--- src/rtl/input_conditioner_pkg.sv ---
// Shared types and timing defaults for the button/switch input conditioner.
package input_conditioner_pkg;

  typedef enum logic [0:0] {
    ST_STABLE   = 1'b0,
    ST_CHANGING = 1'b1
  } db_state_e;

  localparam int CLK_HZ = 50000000;
  localparam int DB_MS  = 20;

  // Stable-sample count for a debounce window of db_ms milliseconds.
  function automatic int db_cycles(input int clk_hz, input int db_ms);
    return (clk_hz / 1000) * db_ms;
  endfunction

endpackage

--- src/rtl/debounce_cell.sv ---
// One input: 2-flop synchroniser followed by a counting debounce FSM.
// change_o is a one-cycle strobe coincident with the new level_o.
module debounce_cell
  import input_conditioner_pkg::*;
#(
  parameter int   DB_CYCLES = 2,
  parameter logic RESET_VAL = 1'b0
) (
  input  logic clk_i,
  input  logic rst_ni,
  input  logic raw_i,
  output logic level_o,
  output logic change_o
);

  localparam int CW = $clog2(DB_CYCLES);
  localparam logic [CW-1:0] CNT_ONE  = CW'(1);
  localparam logic [CW-1:0] CNT_LAST = CW'(DB_CYCLES - 1);

  logic            sync1_q, sync2_q;
  db_state_e       state_q, state_d;
  logic [CW-1:0]   cnt_q, cnt_d;
  logic            stable_q, stable_d;
  logic            change_q, change_d;

  always_comb begin
    state_d  = state_q;
    cnt_d    = cnt_q;
    stable_d = stable_q;
    change_d = 1'b0;
    case (state_q)
      ST_STABLE: begin
        if (sync2_q != stable_q) begin
          state_d = ST_CHANGING;
          cnt_d   = CNT_ONE;
        end else begin
          cnt_d = '0;
        end
      end
      ST_CHANGING: begin
        // A bounce back to the held level abandons the candidate change.
        if (sync2_q == stable_q) begin
          state_d = ST_STABLE;
          cnt_d   = '0;
        end else if (cnt_q == CNT_LAST) begin
          stable_d = sync2_q;
          change_d = 1'b1;
          state_d  = ST_STABLE;
          cnt_d    = '0;
        end else begin
          cnt_d = cnt_q + CNT_ONE;
        end
      end
      default: begin
        state_d = ST_STABLE;
        cnt_d   = '0;
      end
    endcase
  end

  always_ff @(posedge clk_i) begin
    if (!rst_ni) begin
      sync1_q  <= RESET_VAL;
      sync2_q  <= RESET_VAL;
      state_q  <= ST_STABLE;
      cnt_q    <= '0;
      stable_q <= RESET_VAL;
      change_q <= 1'b0;
    end else begin
      sync1_q  <= raw_i;
      sync2_q  <= sync1_q;
      state_q  <= state_d;
      cnt_q    <= cnt_d;
      stable_q <= stable_d;
      change_q <= change_d;
    end
  end

  assign level_o  = stable_q;
  assign change_o = change_q;

endmodule

--- src/rtl/input_conditioner.sv ---
// Board front end: debounced button/switch levels, press pulses, sticky
// press flags with per-bit clear, and a switch-change strobe.
module input_conditioner
  import input_conditioner_pkg::*;
#(
  parameter int N_BTN          = 2,
  parameter int N_SW           = 4,
  parameter int DB_CYCLES      = db_cycles(CLK_HZ, DB_MS),
  parameter bit BTN_ACTIVE_LOW = 1'b1
) (
  input  logic             clk_clk,
  input  logic             reset_reset_n,
  input  logic [N_BTN-1:0] btn_raw,
  input  logic [N_SW-1:0]  sw_raw,
  output logic [N_BTN-1:0] btn_export,
  output logic [N_SW-1:0]  switches_export,
  output logic [N_BTN-1:0] btn_press,
  output logic [N_BTN-1:0] btn_event,
  input  logic [N_BTN-1:0] event_clr,
  output logic             sw_change
);

  localparam logic BTN_IDLE = BTN_ACTIVE_LOW ? 1'b1 : 1'b0;

  logic [N_BTN-1:0] btn_lvl, btn_chg;
  logic [N_SW-1:0]  sw_lvl, sw_chg;
  logic [N_BTN-1:0] btn_event_q, btn_event_d;

  for (genvar i = 0; i < N_BTN; i++) begin : g_btn
    debounce_cell #(
      .DB_CYCLES(DB_CYCLES),
      .RESET_VAL(BTN_IDLE)
    ) u_cell (
      .clk_i   (clk_clk),
      .rst_ni  (reset_reset_n),
      .raw_i   (btn_raw[i]),
      .level_o (btn_lvl[i]),
      .change_o(btn_chg[i])
    );
  end

  for (genvar i = 0; i < N_SW; i++) begin : g_sw
    debounce_cell #(
      .DB_CYCLES(DB_CYCLES),
      .RESET_VAL(1'b0)
    ) u_cell (
      .clk_i   (clk_clk),
      .rst_ni  (reset_reset_n),
      .raw_i   (sw_raw[i]),
      .level_o (sw_lvl[i]),
      .change_o(sw_chg[i])
    );
  end

  // Both terms are flops, so the pulse lines up with the new pressed level.
  assign btn_press = btn_chg & (btn_lvl ^ {N_BTN{BTN_IDLE}});

  // A press in the same cycle as a clear keeps the flag set.
  assign btn_event_d = btn_press | (btn_event_q & ~event_clr);

  always_ff @(posedge clk_clk) begin
    if (!reset_reset_n) begin
      btn_event_q <= '0;
    end else begin
      btn_event_q <= btn_event_d;
    end
  end

  assign btn_export      = btn_lvl;
  assign switches_export = sw_lvl;
  assign btn_event       = btn_event_q;
  assign sw_change       = |sw_chg;

endmodule

--- config.mk ---
export PLATFORM = ihp-sg13g2
export DESIGN_NAME = input_conditioner
export DESIGN_NICKNAME = d
export VERILOG_FILES = /design/src/rtl/input_conditioner_pkg.sv /design/src/rtl/debounce_cell.sv /design/src/rtl/input_conditioner.sv
export SDC_FILE = /design/constraint.sdc
export NUM_CORES = 1
export LEC_CHECK = 0
export ABC_AREA = 1
export BUFFER_PORTS_ARGS = -buffer_cell sg13g2_buf_2
export CAP_MARGIN = 40
export CORE_ASPECT_RATIO = 0.6
export CORE_MARGIN = 17
export CORE_UTILIZATION = 60
export CTS_CLUSTER_SIZE = 4
export DETAILED_ROUTE_END_ITERATION = 8
export MAX_ROUTING_LAYER = Metal4
export PLACE_DENSITY = 0.78
export SLEW_MARGIN = 0
export SYNTH_ARGS = -nofsm -noshare
export SYNTH_HDL_FRONTEND = slang
export SYNTH_SLANG_ARGS = --single-unit
--- constraint.sdc ---
create_clock -name clk_clk -period 1.8 [get_ports clk_clk]
set_input_delay 0.36 -clock clk_clk [delete_from_list [all_inputs] [get_ports clk_clk]]
set_output_delay 0.36 -clock clk_clk [all_outputs]
set_load 0.1 [all_outputs]
======== Word level (Yosys, flattened, before mapping) ========
Cells that the tools add are included.
cells by class
  add/sub/neg operators ................... 6
  $mul .................................... 0
  div/mod/pow operators ................... 0
  $lt $le $gt $ge ......................... 0
  equal/unequal tests ..................... 18
  shifts and indexed selects .............. 0
  multiplexer cells ....................... 54
  bitwise operators ....................... 18
  reduce and logical (&&, ||, !) cells .... 13
operator list
  kind                   count
  $mux 20                12
  $pmux 20 s2            6
  $add 20x1->20 const B  6
  $eq 20x20->1 const B   6
  $mux 1                 30
  $reduce_and 3->1       6
  $reduce_or 3->1        6
  $not 1->1              13
  $pmux 1 s2             6
  $eq 1x1->1             6
  $ne 1x1->1             6
  $and 2x2->2            2
  $not 2->2              2
  $reduce_or 4->1        1
  $or 2x2->2             1
word-level totals
  register bits ........................... 152
  latch bits .............................. 0
  bits in writable memories ............... 0
  memory bits (read-only) ................. 0
  input port bits ......................... 10
  output and inout bits ................... 11
  logic and storage cells ................. 146
  memories ................................ 0

======== Logic depth before layout (Yosys ltp) ========
Gate-level depths: netlist (run 1).
  depth in word-level cells ............... 4
  gate-level depth with buffers ........... 14
  depth with buffers taken out ............ 14

======== Hierarchy ========
From an unflattened synthesis (run 1), not the netlist that was laid out.
unflattened totals
  cells, all modules ...................... 810
  area, all modules ....................... 12,735.3 µm²
by module, submodules not included
  module                                instances  cells each  area an instance (µm²)  sequential area each (µm²)
  debounce_cell at g_sw[0].u_cell ...   3          133         2,086.6                 1,224.7
  debounce_cell at g_btn[0].u_cell ...  2          131         2,079.3                 1,224.7
  debounce_cell at g_sw[3].u_cell       1          130         2,061.2                 1,224.7
  input_conditioner                     1          19          255.8                   98.0

======== Worst setup path before layout (run 1) ========
OpenSTA, ideal clock, no wires.
  path type ............................... flip-flop to flip-flop
  start ................................... reg g_sw[0].u_cell.cnt_q[0]
  end ..................................... reg g_sw[0].u_cell.cnt_q[19]
  library setup time ...................... 0.119 ns
  arrival ................................. 1.436 ns
  required time ........................... 1.681 ns
  setup slack ............................. 0.245 ns
  cell stages (with the launch flop) ...... 12
  path buffers ............................ 0
  clock period less this slack ............ 1.555 ns
  cell sequence ........................... dfrbpq_1 -> nand2_2 -> nor3_2 -> nand4_1 -> nor3_2 -> nand3_1 -> nor3_2 -> nand3_1 -> nor3_2 -> nand2_2 -> nand2b_2 -> nor2b_2
between the ends
  word-level cells in the longest chain between the ends .. 4
  elaborated cells between the ends (all ways) .. 5
  those cells by class .................... add/sub (1); eq/ne (1); mux (3)
ends and longest elaborated chain
  what                                                  RTL line                                  source
  start: declaration                                    debounce_cell.sv:22                       logic [CW-1:0] cnt_q, cnt_d;
  start signal: assignment                              debounce_cell.sv:73                       cnt_q <= cnt_d;
  $add 20x1->20 / $eq 20x20->1 (equally long branches)  debounce_cell.sv:51, debounce_cell.sv:45
  $mux 20 *                                             debounce_cell.sv:45                       end else if (cnt_q == CNT_LAST) begin
  $mux 20 *                                             debounce_cell.sv:42                       if (sync2_q == stable_q) begin
  $pmux 20 s2 *                                         debounce_cell.sv:31                       case (state_q)
Mark *: on every way between the ends. The rest lies on a longest branch, timed or not.
A chain may end at the register's enable or synchronous reset.

======== Final worst setup path (run 1) ========
  start ................................... reg g_sw[0].u_cell.cnt_q[1]
  end ..................................... reg g_sw[0].u_cell.cnt_q[19]
Same word-level chain as after synthesis.

==> implementation parameters, run 1 <==
Parameter                              Value

Clocking
  Number of buffers added by the clock tree synthesis step ... 49
  Clock-pin slew of the registers on the worst-case setup and hold paths ... 30 ps
  Insertion delay to the later sink of the worst-skew pair ... 370 ps
  Max Root-Sink Buffers ... 3
  CTS tree ... done
  H-tree depth ... 5
  Hold buffer count at cts ... 0
  Root buffer cell ... buf_8
  TritonCTS sink count ... 152

STA
  Hold Fails Final Rpt ... 0
  Final setup violating endpoints ... 8
  Max-slew headroom ... 0.884
  Final period utilization ... 1.13
  Max Fclk ... 491 MHz
  Time the final worst path needs with I/O delays and setup ... 2040 ps
  Worst slew pin tran ... 291 ps
  Setup repair after global routing missed its margin ... yes
  Final worst-path setup slack ... -237 ps
  Setup_tns ... -1130 ps
  Setup Skew ... 8.82 ps
  Final number of max-transition violations ... 0
  Pins over their fanout limit ... 1

Floorplan
  I/O pin total ... 21
  Die extent in x ... 220 um
  Floorplan Core Area ... 20,400 um2
  Effective utilization at floorplan ... 0.614
  Number of rows created at floorplan ... 29
  Tap Count ... 0
  Area enclosed by the die boundary ... 32,100 um2
  Chip height ... 146 um

Hold path
  Path class of the lowest-slack min-delay path ... input pin to flop
  Worst Min Path Start ... sw_raw[2]

Global routing
  Largest net degree at the start of global routing ... 17
  GRT overflow ... 0
  Global-route wire length before repair ... 33.0 mm
  Grt peak-use layer ... Metal2
  Number of global-route vias before repair ... 5,668
  GR Layer Usage Metal2 ... 0.216
  Metal3 Track Usage GR ... 0.127
  Antenna violations before repair ... 0
  Overall fraction of global-route tracks in use ... 0.117
  Metal4 Resource Use GR ... 0.00356

Setup path
  Worst setup path class ... flop to flop
  Critical Path End Type ... flop
  Minimum setup slack among reg-to-reg paths ... -240 ps
  Required time at the worst-slack endpoint ... 2050 ps
  Worst setup startpoint ... g_sw[0].u_cell.cnt_q[1]
  Type of element launching the critical path ... flop
  Worst flop-to-flop path startpoint ... g_sw[0].u_cell.cnt_q[1]
  CP Max Fanout ... 4
  Worst path arrival time ... 2290 ps

Cells and area
  Design area ... 16,100 um2
  Area Overhead vs Synth ... 29.0%
  Final net count ... 1,089
  Count of placed standard cells in the final layout, fillers left out ... 1,085
  Leading cell type in the layout, fill and taps excluded ... tiehi
  Commonest cells after routing, fill and taps aside ... tiehi, nor2_1, dfrbpq_1
  Fraction of layout cells with a size suffix above 1 ... 0.139
  Diode count ... 0

Logic synthesis
  Synth warn ... 1
  Area share of the largest cell type after synthesis ... 0.596
  Number of instances in the synthesized netlist ... 766
  Netlist cell types ... 28
  Post-Synthesis Cell Area ... 12,500 um2
  Top area cells in the synthesized netlist ... dfrbpq_1, nor2_1, nor3_1, inv_1, nand2_1
  Cell taking the most area after synthesis ... dfrbpq_1
  Sequential area share after synthesis ... 0.596
  Post-synthesis register bit count ... 152
  Mean post-synth cell area ... 16.3 um2

Power
  Leakage ... 375 nW
  Max rail drop VDD ... 7.95 mV
  Total power ... 0.00848 W
  Ratio of total power to cell area ... 526 nW/um2

Placement
  Placed cell count ... 940
  Placed Area ... 13,800 um2
  Quantity of I/O buffers inserted on ports ... 20
  Dpl hpwl ... 13.6 mm
  Post-Place Setup Slack ... -86.5 ps
  Global placer's final weighted congestion ... 0.541

Route
  Total wire length after detailed routing ... 22.0 mm
  Initial DRC count ... 393
  Number of antenna-violating nets in the routed design ... 0
  Detailed-routing iteration count for the pre-antenna-repair pass ... 5
  Overall via count from detail_route ... 5,832
  Final routed wire length divided by cell count ... 20.3 um
  Average via count per standard cell ... 5.38
  DRC violation count after routing ... 0

Status
  Failing checks ... max-fanout violations, negative setup slack
  Result of the run ... finished, violations left

Job
  Max-capacitance violation count ... 0
[kinds of logic after synthesis]
kind of cell           share of synthesized area
flip-flops                                 0.596
buffers and inverters                     0.0633
AO/OA/AOI/OAI                             0.0308
XOR/XNOR                                 0.00697
other                                   0.000581
AND/OR/NAND/NOR                            0.303
[sequential cells by signal, indices dropped and copies added, names as in the netlist, 4 cells and up]
name / count
g_sw.u_cell.state_q: 4
g_sw.u_cell.change_o: 4
g_sw.u_cell.cnt_q: 80
g_sw.u_cell.sync1_q: 4
g_btn.u_cell.cnt_q: 40
g_sw.u_cell.level_o: 4
g_sw.u_cell.sync2_q: 4
[cells in the mapped netlist, drive strengths merged]
| cell type | count |
|---|---|
| dfrbpq | 152 |
| nor2 | 151 |
| inv | 125 |
| nor3 | 117 |
| nand2 | 64 |
| nor2b | 23 |
| a21oi | 22 |
| nand3 | 22 |
| o21ai | 19 |
| buf | 15 |
| nand4 | 13 |
| nand2b | 10 |
| nor4 | 9 |
| and2 | 8 |
| or4 | 5 |
| xnor2 | 5 |
| or2 | 2 |
| a21o | 1 |
| nand3b | 1 |
| tiehi | 1 |
| xor2 | 1 |
[timing repair]
item                                    4_1_cts  5_1_grt
gates cloned                                  0        0
gates resized for setup                       1       29
endpoints found under the setup margin       10       31
endpoints found under the hold margin         0        0
setup buffers                                21       69
pin swaps                                     8       37
[per-layer routing]
layer	routed length [um]	up-vias
Metal1	-	3056
Metal2	11900	2554
Metal3	8620	222
Metal4	1530	0
Metal5	0	-
[critical path, stage by stage, from the launching register on]
cell,delay [ps]
dfrbpq_2,190
nand2_2,70
nor3_2,100
nand4_1,150
buf_1,130
nor3_2,160
nand3_1,210
nor3_2,240
nand3_1,150
buf_2,140
nor3_2,150
nand2_2,100
nand2b_2,40
nor2b_2,90
[final timing paths]
kind | end | cells after the start
max | g_sw[0].u_cell.cnt_q[19] | 13
min | g_sw[2].u_cell.sync1_q | 3
max reg2reg | g_sw[0].u_cell.cnt_q[19] | 13
min reg2reg | g_sw[3].u_cell.sync2_q | 2
[per-stage QoR]
step	util	hold WS, ps
after CTS	0.762	141
after global routing	0.792	136
after global placement	0.678	244
after floorplan	-	241
after detailed placement	0.678	259
final	0.792	153
[report_power, final]
group | internal, W | switching [W]
Sequential | 0.00458 | 0.00000696
Clock | 0.00264 | 0.00117
Combinational | 0.0000148 | 0.0000591
[area by class of cell]
| class | count | area (um2) |
|---|---|---|
| Sequential cell | 152 | 7460 |
| Multi-Input combinational cell | 473 | 4340 |
| Fill cell | 761 | 4230 |
| Clock buffer | 49 | 1500 |
| Tie cell | 152 | 1100 |
| Timing Repair Buffer | 126 | 991 |
| Inverter | 125 | 688 |
| Clock inverter | 8 | 43.5 |
(Power assumes the default switching activity.)
==> inputs of run 2 (changes only) <==
--- a/config.mk
+++ b/config.mk
@@ -10,11 +10,11 @@
 export CAP_MARGIN = 40
 export CORE_ASPECT_RATIO = 0.6
 export CORE_MARGIN = 17
-export CORE_UTILIZATION = 60
+export CORE_UTILIZATION = 44
 export CTS_CLUSTER_SIZE = 4
 export DETAILED_ROUTE_END_ITERATION = 8
 export MAX_ROUTING_LAYER = Metal4
-export PLACE_DENSITY = 0.78
+export PLACE_DENSITY = 0.59
 export SLEW_MARGIN = 0
 export SYNTH_ARGS = -nofsm -noshare
 export SYNTH_HDL_FRONTEND = slang
==> implementation parameters, run 2 (synthesis gave the netlist of run 1 again) <==
Parameter                              Value

Clocking
  H-tree depth ... 5
  Hold buffer count at cts ... 0
  Insertion delay to the later sink of the worst-skew pair ... 370 ps
  CTS tree ... done
  Number of buffers added by the clock tree synthesis step ... 49
  Clock-pin slew of the registers on the worst-case setup and hold paths ... 30 ps
  Root buffer cell ... buf_8
  Max Root-Sink Buffers ... 3
  TritonCTS sink count ... 152

Placement
  Dpl hpwl ... 12.0 mm
  Quantity of I/O buffers inserted on ports ... 20
  Placed Area ... 13,900 um2
  Global placer's final weighted congestion ... 0.533
  Placed cell count ... 955

Setup path
  Required time at the worst-slack endpoint ... 2050 ps
  CP Max Fanout ... 4
  Largest incremental delay on the critical path ... 190 ps
  Cell breakdown of the critical path ... nand2_2, nor3_2, nand4_1, buf_2, nor3_2, nand3_1, nor3_2, nand3_1, nor3_2, buf_1, nand3_1, nand2_1, nor2b_2
  Minimum setup slack among reg-to-reg paths ... 60 ps
  Slowest CP cell ... dfrbpq_2
  Cell count of the worst reg-to-reg path ... 13
  Top Family by Delay on Critical Path ... simple AND/OR/NAND/NOR gates
  Most frequent cell on the critical path ... nor3_2
  Worst flop-to-flop path startpoint ... g_btn[1].u_cell.cnt_q[0]
  Critical Path End Type ... flop
  Type of element launching the critical path ... flop
  Worst r2r dst ... g_btn[1].u_cell.cnt_q[19]
  Worst setup path class ... flop to flop
  Buffers & Inverters on Critical Path ... 2
  Worst path arrival time ... 1980 ps

Route
  Number of antenna-violating nets in the routed design ... 0
  Overall via count from detail_route ... 5,219
  Detailed-routing iteration count for the pre-antenna-repair pass ... 5
  Average via count per standard cell ... 4.92
  DRC violation count after routing ... 0
  Total wire length after detailed routing ... 16.9 mm
  Initial DRC count ... 204
  Final routed wire length divided by cell count ... 16.0 um

Cells and area
  Area Overhead vs Synth ... 27.0%
  Leading cell type in the layout, fill and taps excluded ... tiehi
  Top Registers ... g_sw.u_cell.cnt_q (80), g_btn.u_cell.cnt_q (40)
  Diode count ... 0
  Largest Register ... g_sw.u_cell.cnt_q
  Number of flip-flops under the largest register name ... 80
  Share of the core filled with cells ... 0.569
  Final net count ... 1,065
  Commonest cells after routing, fill and taps aside ... tiehi, dfrbpq_1, nor2_1
  Design area ... 15,900 um2
  Fraction of layout cells with a size suffix above 1 ... 0.123
  Count of placed standard cells in the final layout, fillers left out ... 1,061

STA
  Final period utilization ... 0.964
  Setup Skew ... 6.79 ps
  Setup repair after global routing missed its margin ... yes
  Max-slew headroom ... 0.880
  Time the final worst path needs with I/O delays and setup ... 1740 ps
  Setup_tns ... 0 ps
  Worst slew pin tran ... 301 ps
  Final setup violating endpoints ... 0
  Final number of max-transition violations ... 0
  Max Fclk ... 576 MHz
  Hold Fails Final Rpt ... 0
  Pins over their fanout limit ... 1

Floorplan
  I/O pin total ... 21
  Number of rows created at floorplan ... 34
  Floorplan Core Area ... 27,900 um2
  Chip height ... 165 um
  Area enclosed by the die boundary ... 41,400 um2
  Die extent in x ... 252 um
  Tap Count ... 0
  Effective utilization at floorplan ... 0.448

Power
  Share of total power in combinational logic ... 0.008
  Net Sw Frac ... 0.140
  P_sw ... 0.00118 W
  Leakage ... 819 nW
  Max rail drop VDD ... 4.56 mV
  Fraction of power consumed by the clock network ... 0.447
  Share of total power in sequential cells ... 0.545
  Ratio of total power to cell area ... 531 nW/um2
  Total internal power ... 0.00724 W

Global routing
  Number of global-route vias before repair ... 5,411
  Overall fraction of global-route tracks in use ... 0.0789
  Antenna violations before repair ... 0
  Global-route wire length before repair ... 28.4 mm
  Largest net degree at the start of global routing ... 17
  GRT overflow ... 0

Hold path
  Hold Crit Endpoint ... g_sw[1].u_cell.sync1_q
  Worst hold path cell count ... 3
  Path class of the lowest-slack min-delay path ... input pin to flop
  Worst Min Path Start ... sw_raw[1]

Status
  Failing checks ... max-fanout violations
  Result of the run ... finished, violations left

Job
  Max-capacitance violation count ... 0
run 2: through the flow:
step           setup slack, ps  total power [W]  hold WS, ps
3_5_place_dp              84.3          0.00469          247
3_3_place_gp               111          0.00469          247
5_1_grt                  -61.3          0.00868          130
4_1_cts                   11.1          0.00849          127
6_report                  64.9          0.00842          145
2_1_floorplan              245          0.00467          241
run 2: layout make-up:
class,count,area (um2)
fillers,1534,12000
flip-flops and latches,152,7450
multi-input cells,473,4300
clock buffers,49,1500
tie cells,152,1100
repair buffers,102,789
inverters,125,682
clock inverters,8,43.5
run 2: power by group through the flow:
stage / sequential [W] / combinational [W] / clock (W)
finish: 0.00459 / 0.0000673 / 0.00377
CTS: 0.00459 / 0.0000636 / 0.00384
global route: 0.00459 / 0.0000810 / 0.00401
floorplan: 0.00462 / 0.0000494 / 0
global placement: 0.00462 / 0.0000630 / 0
detailed placement: 0.00463 / 0.0000632 / 0
run 2: per-layer routing:
| metal | up-vias | track usage | wire, um |
|---|---|---|---|
| Metal1 | 3000 | - | - |
| Metal2 | 2174 | 0.127 | 8730 |
| Metal3 | 45 | 0.103 | 8010 |
| Metal4 | 0 | 0 | 215 |
| Metal5 | - | - | 0 |
run 2: what timing repair did:
item | CTS | global route
setup buffers | 0 | 49
endpoints found under the setup margin | 0 | 27
gates resized for setup | 0 | 11
run 2: worst reg2reg max path, delay by kind of cell (launching register included):
family	cells	stage delay, ps
buffers and inverters	2	210
flip-flops	1	190
AND/OR/NAND/NOR	11	1210
run 2: worst max-delay path by stage:
stage	start	end	slack [ps]	depth (start not counted)
5_1_grt	g_btn[1].u_cell.cnt_q[0]	g_btn[1].u_cell.cnt_q[17]	-60	13
2_1_floorplan	g_sw[0].u_cell.cnt_q[0]	g_sw[0].u_cell.cnt_q[19]	240	11
4_1_cts	g_btn[1].u_cell.cnt_q[0]	g_btn[1].u_cell.cnt_q[17]	10	12
3_3_place_gp	g_sw[3].u_cell.cnt_q[0]	g_sw[3].u_cell.cnt_q[19]	110	11
3_5_place_dp	g_btn[1].u_cell.cnt_q[0]	g_btn[1].u_cell.cnt_q[17]	80	12
6_report	g_btn[1].u_cell.cnt_q[0]	g_btn[1].u_cell.cnt_q[19]	60	13
==> inputs of run 3 (changes only) <==
--- a/config.mk
+++ b/config.mk
@@ -5,7 +5,6 @@
 export SDC_FILE = /design/constraint.sdc
 export NUM_CORES = 1
 export LEC_CHECK = 0
-export ABC_AREA = 1
 export BUFFER_PORTS_ARGS = -buffer_cell sg13g2_buf_2
 export CAP_MARGIN = 40
 export CORE_ASPECT_RATIO = 0.6
==> implementation parameters, run 3 <==
Parameter                              Value

Status
  Result of the run ... finished, violations left
  Failing checks ... max-fanout violations

Global routing
  Antenna violations before repair ... 0
  Overall fraction of global-route tracks in use ... 0.0809
  Largest net degree at the start of global routing ... 17
  Global-route wire length before repair ... 30.9 mm
  GRT overflow ... 0
  Number of global-route vias before repair ... 5,309

Setup path
  Cell breakdown of the critical path ... nand4_1, nor4_2, nand4_1, xnor2_1, nor2_2
  Cell count of the worst reg-to-reg path ... 5
  Most frequent cell on the critical path ... nand4_1
  CP Max Fanout ... 8
  Largest incremental delay on the critical path ... 450 ps
  Worst path arrival time ... 1740 ps
  Worst setup path class ... flop to flop
  Type of element launching the critical path ... flop
  Critical Path End Type ... flop
  Slowest CP cell ... nor4_2
  Required time at the worst-slack endpoint ... 2030 ps

Route
  Initial DRC count ... 269
  Overall via count from detail_route ... 4,842
  Number of antenna-violating nets in the routed design ... 0
  Detailed-routing iteration count for the pre-antenna-repair pass ... 5
  Average via count per standard cell ... 5.17
  Total wire length after detailed routing ... 18.1 mm
  DRC violation count after routing ... 0
  Final routed wire length divided by cell count ... 19.3 um

Logic synthesis
  Sequential area share after synthesis ... 0.561
  Most frequent cell after synthesis ... dfrbpq_1
  Number of instances in the synthesized netlist ... 727
  Netlist cell types ... 31
  Mean post-synth cell area ... 18.2 um2
  Ys flop type ... dfrbpq_1
  Synth warn ... 1
  Cell taking the most area after synthesis ... dfrbpq_1
  Commonest cells post-synth ... dfrbpq_1, nor2_1, xor2_1, nand3_1, xnor2_1
  Area share of the largest cell type after synthesis ... 0.561
  Post-Synthesis Cell Area ... 13,300 um2
  Top area cells in the synthesized netlist ... dfrbpq_1, xor2_1, nor2_1, xnor2_1, nand3_1
  Post-synthesis register bit count ... 152

Cells and area
  Diode count ... 0
  Area Overhead vs Synth ... 19.4%
  Fraction of layout cells with a size suffix above 1 ... 0.0896
  Final net count ... 941
  Largest Register ... g_sw.u_cell.cnt_q
  Layout filler cell count ... 1,646
  Number of flip-flops under the largest register name ... 80
  Top Registers ... g_sw.u_cell.cnt_q (80), g_btn.u_cell.cnt_q (40)
  Commonest cells after routing, fill and taps aside ... dfrbpq_1, tiehi, nor2_1

Floorplan
  I/O pin total ... 21
  Tap Count ... 0
  Number of rows created at floorplan ... 35
  Die extent in x ... 258 um
  Area enclosed by the die boundary ... 43,500 um2
  Floorplan Core Area ... 29,600 um2
  Effective utilization at floorplan ... 0.448
  Chip height ... 168 um

STA
  Worst slew pin tran ... 423 ps
  Post-Route Hold Slack ... 141 ps
  Setup Skew ... 29.8 ps
  Final number of max-transition violations ... 0
  Final period utilization ... 0.838
  Hold Fails Final Rpt ... 0
  Final worst-path setup slack ... 292 ps
  Max-slew headroom ... 0.831
  Max Fclk ... 663 MHz
  Setup_tns ... 0 ps
  Final setup violating endpoints ... 0
  Pins over their fanout limit ... 1
  Time the final worst path needs with I/O delays and setup ... 1510 ps
  Setup repair after global routing missed its margin ... no

Clocking
  TritonCTS sink count ... 152
  Root buffer cell ... buf_8
  Insertion delay to the later sink of the worst-skew pair ... 380 ps
  CTS tree ... done
  Max Root-Sink Buffers ... 3
  Number of buffers added by the clock tree synthesis step ... 49
  H-tree depth ... 5
  Hold buffer count at cts ... 0
  Clock-pin slew of the registers on the worst-case setup and hold paths ... 30 ps

Placement
  Global placer's final weighted congestion ... 0.539
  Dpl hpwl ... 13.2 mm
  Post-Place Setup Slack ... 234 ps
  Quantity of I/O buffers inserted on ports ... 20

Hold path
  Path class of the lowest-slack min-delay path ... input pin to flop
  Worst hold path cell count ... 2

Job
  Max-capacitance violation count ... 0

Power
  Ratio of total power to cell area ... 535 nW/um2
  Max rail drop VDD ... 8.29 mV
  Leakage ... 932 nW
## run 3: changes by cell type after synthesis, sizes merged, moves of 24 or more
cell   previous run  this run
inv             125        25
xor2              1        70
nor3            117        11
nand2            64        40
nand3            22        50
buf              15        43
xnor2             5        44
## run 3: layout make-up
cell class,count,area [um2],area share
clock buffers,49,1500,0.0950
tie cells,152,1100,0.0697
clock inverters,8,43.5,0.00275
multi-input cells,506,5230,0.330
repair buffers,45,374,0.0236
flip-flops and latches,152,7450,0.470
inverters,25,136,0.00859
## run 3: kinds of logic (layout without fill, tap and decap cells)
kind of cell,after synthesis,after routing,synth area share
other,1,152,0.000547
flip-flops,152,152,0.561
AND/OR/NAND/NOR,368,368,0.249
XOR/XNOR,114,114,0.125
AO/OA/AOI/OAI,19,19,0.0133
multiplexers,5,5,0.00684
buffers and inverters,68,127,0.0439
## run 3: metal layers
layer,vias up,GRT usage,routed length [um]
Metal4,0,0,83
Metal5,-,-,0
Metal1,2764,-,-
Metal2,2062,0.135,9700
Metal3,16,0.102,8330
## run 3: report_power, final
group          switching (W)  internal, W
Sequential        0.00000800      0.00458
Combinational      0.0000520    0.0000165
Clock                0.00117      0.00265
Total                0.00123      0.00724
## run 3: path summary, 6_finish.rpt
check / start / endpoint / slack, ps
setup / recovery: g_sw[2].u_cell.cnt_q[0] / g_sw[2].u_cell.cnt_q[19] / 290
hold / removal: sw_raw[0] / g_sw[0].u_cell.sync1_q / 140
setup reg to reg: g_sw[2].u_cell.cnt_q[0] / g_sw[2].u_cell.cnt_q[19] / 290
hold reg to reg: g_sw[1].u_cell.sync1_q / g_sw[1].u_cell.sync2_q / 260
## run 3: per-stage QoR
step                      utilization  cell area (um2)  power, W  cells
final                           0.535            15800   0.00848    937
after global routing            0.535            15800   0.00874    937
after CTS                       0.534            15800   0.00853    934
after detailed placement        0.482            14300   0.00469    877
after global placement          0.482            14300   0.00469    877
after floorplan                     -            14400   0.00468    878
## run 3: repair_timing
item / 4_1_cts / 5_1_grt
resized for setup: 0 / 0
setup endpoints to repair: 0 / 8
setup buffers: 0 / 3
## run 3: worst max-delay path: cells and delay by family (launching register included)
family,cells,cell delay (ps)
XOR/XNOR,1,140
flip-flops,1,220
AND/OR/NAND/NOR,4,1030
